===== config.mk =====
export PLATFORM = asap7
export DESIGN_NAME = instr_fetch_unit
export DESIGN_NICKNAME = d
export VERILOG_FILES = /design/src/rtl/instr_fetch_unit.sv
export SDC_FILE = /design/constraint.sdc
export NUM_CORES = 1
export LEC_CHECK = 0
export BUFFER_PORTS_ARGS = -buffer_cell BUFx2_ASAP7_75t_R
export CAP_MARGIN = 20
export CORE_MARGIN = 2.5
export CORE_UTILIZATION = 32
export CORNER = WC
export DETAILED_ROUTE_END_ITERATION = 10
export HOLD_SLACK_MARGIN = 3.0
export PLACE_DENSITY = 0.52
export SLEW_MARGIN = 20
export SYNTH_ARGS = -nofsm -noshare
export SYNTH_HDL_FRONTEND = slang
export SYNTH_SLANG_ARGS = --single-unit

===== constraint.sdc =====
# times in ps, capacitances in fF
create_clock -name clk -period 1155 [get_ports clk]
set_input_delay 0 -clock clk [delete_from_list [all_inputs] [get_ports clk]]
set_output_delay 0 -clock clk [all_outputs]
set_load 5 [all_outputs]

===== src/rtl/instr_fetch_unit.sv =====
// Fetch stage: owns the PC, issues reads to the instruction cache and queues {pc, instr} for decode.
// Optional saturating perf counters are enabled by defining IFU_PERF_COUNTERS_EN.
module instr_fetch_unit #(
   parameter int unsigned            ADDR_WIDTH  = 32,
   parameter int unsigned            DATA_WIDTH  = 32,
   parameter logic [ADDR_WIDTH-1:0]  RESET_PC    = '0,
   parameter int unsigned            QUEUE_DEPTH = 2
) (
   input  logic                  clk,
   input  logic                  reset_n,
   output logic                  CPU_READ,
   output logic [ADDR_WIDTH-1:0] CPU_ADDRESS,
   input  logic [DATA_WIDTH-1:0] CPU_INSTR,
   input  logic                  CPU_BUSYWAIT,
   input  logic                  redirect_valid,
   input  logic [ADDR_WIDTH-1:0] redirect_pc,
   output logic                  if_valid,
   output logic [DATA_WIDTH-1:0] if_instr,
   output logic [ADDR_WIDTH-1:0] if_pc,
   input  logic                  id_ready
`ifdef IFU_PERF_COUNTERS_EN
   ,
   output logic [31:0]           perf_fetched,
   output logic [31:0]           perf_stall
`endif
);

   localparam int unsigned PtrW = $clog2(QUEUE_DEPTH);
   localparam int unsigned CntW = PtrW + 1;

   typedef enum logic [0:0] {StFetch, StSquash} state_e;

   state_e                  state_q;
   logic [ADDR_WIDTH-1:0]   pc_q;
   logic [ADDR_WIDTH-1:0]   pending_pc_q;
   logic                    held_q;
   logic [PtrW-1:0]         wr_ptr_q;
   logic [PtrW-1:0]         rd_ptr_q;
   logic [CntW-1:0]         count_q;
   logic [DATA_WIDTH-1:0]   instr_mem_q [QUEUE_DEPTH];
   logic [ADDR_WIDTH-1:0]   pc_mem_q    [QUEUE_DEPTH];

   logic                    cpu_read;
   logic                    done;
   logic                    enq;
   logic                    deq;
   logic [ADDR_WIDTH-1:0]   redir_pc;

   // held_q keeps a stalled request alive even if the queue state would otherwise block it
   assign cpu_read = reset_n & ((state_q == StSquash) | held_q |
                                (count_q < CntW'(QUEUE_DEPTH)));
   assign done     = cpu_read & ~CPU_BUSYWAIT;
   assign enq      = (state_q == StFetch) & done & ~redirect_valid;
   assign deq      = (count_q != '0) & id_ready;
   assign redir_pc = {redirect_pc[ADDR_WIDTH-1:2], 2'b00};

   assign CPU_READ    = cpu_read;
   assign CPU_ADDRESS = pc_q;
   assign if_valid    = (count_q != '0);
   assign if_instr    = instr_mem_q[rd_ptr_q];
   assign if_pc       = pc_mem_q[rd_ptr_q];

   always_ff @(posedge clk or negedge reset_n) begin
      if (!reset_n) begin
         state_q      <= StFetch;
         pc_q         <= RESET_PC;
         pending_pc_q <= '0;
         held_q       <= 1'b0;
         wr_ptr_q     <= '0;
         rd_ptr_q     <= '0;
         count_q      <= '0;
         for (int i = 0; i < QUEUE_DEPTH; i++) begin
            instr_mem_q[i] <= '0;
            pc_mem_q[i]    <= '0;
         end
      end else begin
         held_q <= cpu_read & CPU_BUSYWAIT;

         if (enq) begin
            instr_mem_q[wr_ptr_q] <= CPU_INSTR;
            pc_mem_q[wr_ptr_q]    <= pc_q;
         end

         unique case (state_q)
            StFetch: begin
               if (redirect_valid) begin
                  // A stalled request cannot be withdrawn, so park the target until it drains
                  if (cpu_read && CPU_BUSYWAIT) begin
                     pending_pc_q <= redir_pc;
                     state_q      <= StSquash;
                  end else begin
                     pc_q <= redir_pc;
                  end
               end else if (done) begin
                  pc_q <= pc_q + ADDR_WIDTH'(4);
               end
            end
            StSquash: begin
               if (done) begin
                  pc_q    <= redirect_valid ? redir_pc : pending_pc_q;
                  state_q <= StFetch;
               end else if (redirect_valid) begin
                  pending_pc_q <= redir_pc;
               end
            end
         endcase

         if (redirect_valid) begin
            wr_ptr_q <= '0;
            rd_ptr_q <= '0;
            count_q  <= '0;
         end else begin
            if (enq) wr_ptr_q <= wr_ptr_q + 1'b1;
            if (deq) rd_ptr_q <= rd_ptr_q + 1'b1;
            count_q <= count_q + CntW'(enq) - CntW'(deq);
         end
      end
   end

`ifdef IFU_PERF_COUNTERS_EN
   logic [31:0] perf_fetched_q;
   logic [31:0] perf_stall_q;

   always_ff @(posedge clk or negedge reset_n) begin
      if (!reset_n) begin
         perf_fetched_q <= '0;
         perf_stall_q   <= '0;
      end else begin
         if (enq && (perf_fetched_q != '1)) perf_fetched_q <= perf_fetched_q + 32'd1;
         if (cpu_read && CPU_BUSYWAIT && (perf_stall_q != '1)) begin
            perf_stall_q <= perf_stall_q + 32'd1;
         end
      end
   end

   assign perf_fetched = perf_fetched_q;
   assign perf_stall   = perf_stall_q;
`endif

endmodule

==> summary.txt, run 1 <==
Outcome
  – Status: completed

Detailed routing
  – Via Count: 12,200
  – M2 Wirelength: 1790 um
  – WL M3: roughly 1900 um
  – DRC viols: 0
  – Total routed wirelength: between 4000 and 5000 um
  – DR vias/cell: 6.44
  – Detail Route Antenna Nets: 0
  – Wire length per cell: 2.20 um
  – Initial DRT Pass Iterations: 4
  – DR iter-0 viols: 207
  – M4 wire length: ~380 um

Setup path
  – Worst-path maximum fanout: 61
  – CP bufs+invs: 4
  – CP peak stage delay: 168 ps
  – CP max-delay cell: DFFASRHQNx1
  – CP required: approximately 1300 ps
  – RR Startpoint: state_q
  – Worst Setup Start Kind: register
  – RR Endpoint: instr_mem_q[60]
  – Critical-path cell list: BUFx2, INVx2, OA31x2, AND4x1, BUFx5, NOR2x1, AO21x1, BUFx2
  – Crit-path leading delay family: buffers and inverters
  – CP most frequent cell: BUFx2
  – CP Capture Type: register
  – Crit path arrival time: just over 900 ps
  – CP Class: register to register
  – R2R setup slack: 329 ps
  – Reg2Reg Depth: 8

Timing
  – Tmin final: about 830 ps
  – Max Clock Skew: roughly 9.0 ps
  – Worst Tran Pin Value: 231 ps
  – Final period util: 71.5%
  – Setup_tns: 0 ps
  – Final hold violation count: 0
  – Final Max Tran Viols: 0
  – RSZ-0062 raised after global routing: false
  – Worst hold slack: ~18 ps
  – Slew HR: 27.8%
  – Final setup fails: 0
  – Max Clock Freq: around 1.2 GHz

Run
  – Maxcap violations: 0

Cells and area
  – Nets: about 1,800
  – Commonest non-fill, non-tap cell in the layout: BUFx2
  – Sequential cell area: 75.1 sq um
  – Fillers: about 2,400
  – P&R area growth vs syn: 34.3%
  – # diodes: 0
  – Share of layout cells above drive strength 1: 44.2%
  – Multi-input logic area: 67.4 sq um
  – Commonest cells after routing, fill and taps aside: BUFx2, DFFASRHQNx1, TIEHIx1, INVx1, OA21x2

Clock network
  – Worst skew pair latency: around 120 ps
  – Hold Buf Count CTS: 303
  – Root buf cell: BUFx8
  – Num CTS Buffers: 17
  – Clock Sinks: 198
  – Post-CTS Setup Inserts: 0
  – Max clock buf depth: 2
  – Worst-path clk slew: ~21 ps
  – TritonCTS clock tree: built
  – H-tree depth: 4

Floorplan
  – Total die area: around 730 sq um
  – Initial Util: between 30% and 40%
  – Chip width: around 27 um
  – Height of the chip: 26.9 um
  – Core box area: roughly 470 sq um
  – # IOs: 167
  – Row cnt: 80

Worst hold path
  – Hold path start: redirect_pc[8]
  – Hold Path Sink: pending_pc_q[8]
  – Hold path cells: 6
  – Hold WC Path Type: input port to register

Synthesis
  – Synth top area share: 48.7%
  – Cells after Synth: ~1,100
  – Syn Std Cell Area: about 150 sq um
  – FFs w/ async S/R, synth: 100%
  – Seq/Total Area, Yosys: 48.7%
  – Yosys top cell by area: DFFASRHQNx1
  – Synthesis-stage register bit count: 198
  – Ys Warns: 1
  – Top cells by area, synth: DFFASRHQNx1, OA21x2, NAND2x1
  – Average instance area after synthesis: 0.142 sq um
  – Synth cell types: 33
  – Synth Flop Type: DFFASRHQNx1

Placement
  – GPL Wtd Cong: roughly 0.56
  – HPWL after DPL: 2780 um
  – Port Buffer Count: between 150 and 200

Power
  – Psw: 221 uW
  – Switch share: about a third
  – Worst VDD drop: 1.83 mV
  – P_int: between 400 and 500 uW
  – P_leak: around 2.0 uW
  – Comb power frac: 37.1%
  – Clock power share: 25.9%
  – Sequential Power Share: a little under two fifths
  – Total chip power: 637 uW
  – P per Cell Area: roughly 3000 nW/um^2

GRT
  – Tot GR Track Use: 6.89%
  – Largest net degree at the start of global routing: 77
  – First-pass GRT wire length: 6370 um
  – GR Overflow Total: 0
  – Vias in the first global route: between 10,000 and 15,000
==> cells by family (layout without fill, tap and decap cells) <==
kind of cell / after synthesis / in the layout / synth area share (%)
flip-flops: 198 / 198 / 48.7
other: 1 / 198 / 0.0284
XOR/XNOR: 1 / 1 / 0.104
buffers and inverters: 206 / 652 / 7.53
AND/OR/NAND/NOR: 338 / 338 / 19.7
AO/OA/AOI/OAI: 342 / 342 / 24.0
==> synthesized netlist by cell type (17+ instances only) <==
master and count:
AOI21x1 35, NOR2x1 68, INVx1 124, BUFx2 74, OA211x2 22, OA21x2 123
AO21x1 100, OR3x1 47, AND2x2 73, OAI22x1 17, DFFASRHQNx1 198, NAND2x1 110
OR4x1 19
==> final cells by class <==
type / instances / share of cell area (%)
clock inverters: 7 / 0.416
inverters: 125 / 2.66
well taps: 160 / 2.25
flip-flops and latches: 198 / 36.3
repair buffers: 495 / 18.4
tie cells: 198 / 4.18
multi-input cells: 681 / 32.6
clock buffers: 25 / 3.25
==> power by group through the flow <==
stage	clock network, uW	registers, uW	logic [uW]
6_report	165	236	236
5_1_grt	174	240	250
4_1_cts	168	237	237
3_5_place_dp	0	239	213
3_3_place_gp	0	239	212
2_1_floorplan	0	232	169
==> registers in the layout (all words and copies together), names as in the netlist <==
register      flops
pending_pc_q     32
state_q           1
wr_ptr_q          1
rd_ptr_q          1
held_q            1
CPU_ADDRESS      32
instr_mem_q      64
pc_mem_q         64
count_q           2
==> worst reg2reg max path: cells and delay by family (launching register included) <==
family,cells,stage delay (ps)
buf+inv,4,317
flops,1,168
compound gates,2,115
simple gates,2,217
==> how the worst max path moves through the flow <==
stage / to / from / depth (start not counted)
3_5_place_dp: instr_mem_q[45] / state_q / 7
2_1_floorplan: CPU_ADDRESS[23] / CPU_ADDRESS[6] / 7
3_3_place_gp: instr_mem_q[57] / state_q / 6
6_report: instr_mem_q[60] / state_q / 8
5_1_grt: instr_mem_q[60] / state_q / 8
4_1_cts: instr_mem_q[60] / state_q / 8
==> stage by stage <==
step / cell area (sq um) / setup WS, ps / utilization (%) / instances
floorplan: 163 / 660 / - / 1283
global placement: 175 / 378 / 37.0 / 1544
detailed placement: 175 / 374 / 37.1 / 1546
CTS: 205 / 340 / 43.4 / 1881
global route: 207 / 297 / 43.8 / 1889
finish: 207 / 329 / 43.8 / 1889
==> metal layers <==
layer,vias up,share of wire [%],track usage [%]
M1,4662,-,-
M2,6874,43,16.3
M3,533,46,12.8
M4,93,9.0,3.12
M5,0,2.4,1.56
M6,0,0,0
M7,-,0,0
Power figures use the tool's default switching activity.
==> run 2, diff against run 1 <==
Settings changed: ABC_AREA set to 1, PLACE_DENSITY 0.52 to 0.54.
Clock period 1155 ps to 690 ps, I/O delays scaled along.
==> run 2 against run 1 <==
  * Sequential share of layout area shrank 0.34 points
  * Combinational power grew to 3.0 times the previous value
  * Global-route usage down 0.20 points
  * Register-to-register slack lost 230 ps
  * Sequential cell count unchanged
  * Via count fell by 3.7%
  * Synthesized area grew 1.4%
  * Design area grew 0.95%
  * Clock power is 58% higher
  * First-iteration DRC count shrank 22%
  * Count of clock-buffer cells in the layout is 3 lower
  * Die area is 1.2% higher
  * Critical path type is now input port to register
  * Largest cell class unchanged
==> summary.txt, run 2 <==
Outcome
  – Status: completed

Timing
  – Worst Tran Pin Value: 205 ps
  – Worst Setup Slack, final: 102 ps
  – Final setup fails: 0
  – Final hold violation count: 0
  – Slew HR: 35.9%
  – RSZ-0062 raised after global routing: false
  – Max Clock Freq: between 1.5 and 2 GHz
  – Setup_tns: 0 ps
  – Worst hold slack: 7.10 ps
  – Max Clock Skew: 9.11 ps
  – Tmin final: 588 ps
  – Final period util: 85.2%
  – Final Max Tran Viols: 0

Synthesis
  – Most instantiated cells after synthesis: NOR2x1, DFFASRHQNx1, AO21x1
  – Synth cell types: 30
  – Seq/Total Area, Yosys: between 40% and 50%
  – Synthesis-stage register bit count: 198
  – Cells after Synth: 1,090
  – Ys Warns: 1
  – Synth top area share: between 40% and 50%
  – Average instance area after synthesis: roughly 0.14 sq um
  – Yosys top cell by area: DFFASRHQNx1
  – Synth Flop Type: DFFASRHQNx1
  – FFs w/ async S/R, synth: 100%
  – Most frequent cell after synthesis: NOR2x1
  – Top cells by area, synth: DFFASRHQNx1, NOR2x1, AO21x1
  – Syn Std Cell Area: between 150 and 200 sq um

Clock network
  – Num CTS Buffers: 17
  – Post-CTS Setup Inserts: 0
  – Worst skew pair latency: 119 ps
  – Clock Sinks: 198
  – Root buf cell: BUFx8
  – TritonCTS clock tree: built
  – Max clock buf depth: 2
  – Hold Buf Count CTS: 300
  – H-tree depth: 4
  – Worst-path clk slew: just over 20 ps

Power
  – Sequential Power Share: a little over a third
  – Switch share: about two fifths
  – Comb power frac: 47.7%
  – Worst VDD drop: 4.00 mV
  – P per Cell Area: 7200 nW/um^2
  – Psw: 602 uW
  – P_leak: 1.94 uW
  – Clock power share: 17.3%
  – P_int: 901 uW

Setup path
  – Worst-path maximum fanout: 33
  – CP Capture Type: register
  – Worst Setup Start Kind: input port
  – Crit path arrival time: between 600 and 700 ps
  – CP required: approximately 770 ps
  – CP Class: input port to register

Detailed routing
  – Total routed wirelength: 4000 um
  – Initial DRT Pass Iterations: 4
  – DRC viols: 0
  – DR iter-0 viols: 161
  – Detail Route Antenna Nets: 0
  – Wire length per cell: 2.09 um
  – DR vias/cell: 6.12
  – Via Count: around 12,000

Worst hold path
  – Hold WC Path Type: input port to async pin

Cells and area
  – Nets: 1,808
  – P&R area growth vs syn: 33.7%
  – Finished Layout Cells: approximately 1,900
  – Share of layout cells above drive strength 1: 37.4%
  – Commonest cells after routing, fill and taps aside: BUFx2, NOR2x1, DFFASRHQNx1, TIEHIx1, AO21x1
  – # diodes: 0
  – Largest regs: instr_mem_q: 64 flops, pc_mem_q: 64 flops
  – Commonest non-fill, non-tap cell in the layout: BUFx2

Placement
  – Port Buffer Count: 164
  – GPL Wtd Cong: 0.539
  – Pre-CTS setup slack: 117 ps
  – HPWL after DPL: about 2800 um
  – Placed insts: 1,579

Floorplan
  – Height of the chip: ~27 um
  – Initial Util: approximately a third
  – Row cnt: 81
  – # IOs: 167
  – Core box area: 482 sq um
  – Chip width: 27.1 um
  – Total die area: around 730 sq um

GRT
  – First-pass GRT wire length: 6200 um
  – GR Overflow Total: 0
  – Vias in the first global route: 11,100
  – Tot GR Track Use: 6.68%
  – Largest net degree at the start of global routing: 77

Run
  – Maxcap violations: 0
run 2: worst max-delay path, cell delays in order:
cell	delay (ps)
BUFx2	23
BUFx2	27
BUFx2	27
BUFx2	28
BUFx8	39
BUFx2	33
BUFx6f	42
OAI21x1	50
NOR2x2	49
AO21x2	63
NAND2x2	74
BUFx3	99
OAI21x1	31
AOI21x1	20
BUFx2	28
run 2: area by class of cell:
| class | count | area (sq um) |
|---|---|---|
| Tie cell | 198 | 8.66 |
| Clock buffer | 22 | 6.01 |
| Timing Repair Buffer | 498 | 37.9 |
| Fill cell | 2435 | 273 |
| Sequential cell | 198 | 75.1 |
| Tap cell | 162 | 4.72 |
| Clock inverter | 10 | 0.860 |
| Inverter | 80 | 3.56 |
| Multi-Input combinational cell | 746 | 72.2 |
run 2: routing by layer:
metal | vias up | GRT usage, % | wire [um]
M5 | 0 | 1.67 | 113
M7 | - | 0 | 0
M2 | 6507 | 15.6 | 1690
M6 | 0 | 0 | 0
M3 | 482 | 12.8 | 1870
M1 | 4623 | - | -
M4 | 94 | 2.70 | 333
run 2: final timing paths:
check,start,to,slack (ps),cells past startpoint
setup / recovery,reset_n,CPU_ADDRESS[15],102,15
hold / removal,reset_n,pc_mem_q[59],7,6
setup reg to reg,state_q,CPU_ADDRESS[15],104,9
hold reg to reg,CPU_ADDRESS[0],CPU_ADDRESS[0],82,1
max in group asynchronous,reset_n,instr_mem_q[52],545,8
min in group clk,CPU_INSTR[30],instr_mem_q[30],18,6
run 2: cells by family after synthesis:
kind of cell / share of synthesized area (%)
flip-flops: 48.0
AO/OA/AOI/OAI: 21.6
XOR/XNOR: 0.718
AND/OR/NAND/NOR: 23.9
other: 0.0280
buffers and inverters: 5.78
run 2: per-stage QoR:
stage | util [%] | power, uW | instance area [sq um]
floorplan | - | 1060 | 165
global placement | 37.2 | 1200 | 179
detailed placement | 37.2 | 1200 | 179
CTS | 43.2 | 1520 | 208
global route | 43.4 | 1570 | 209
finish | 43.4 | 1510 | 209
run 2: power by group through the flow:
stage          Clock (uW)  Combinational, uW  Sequential (uW)
6_report              260                717              528
5_1_grt               275                760              536
4_1_cts               266                726              529
3_5_place_dp            0                672              533
3_3_place_gp            0                670              532
2_1_floorplan           0                538              518
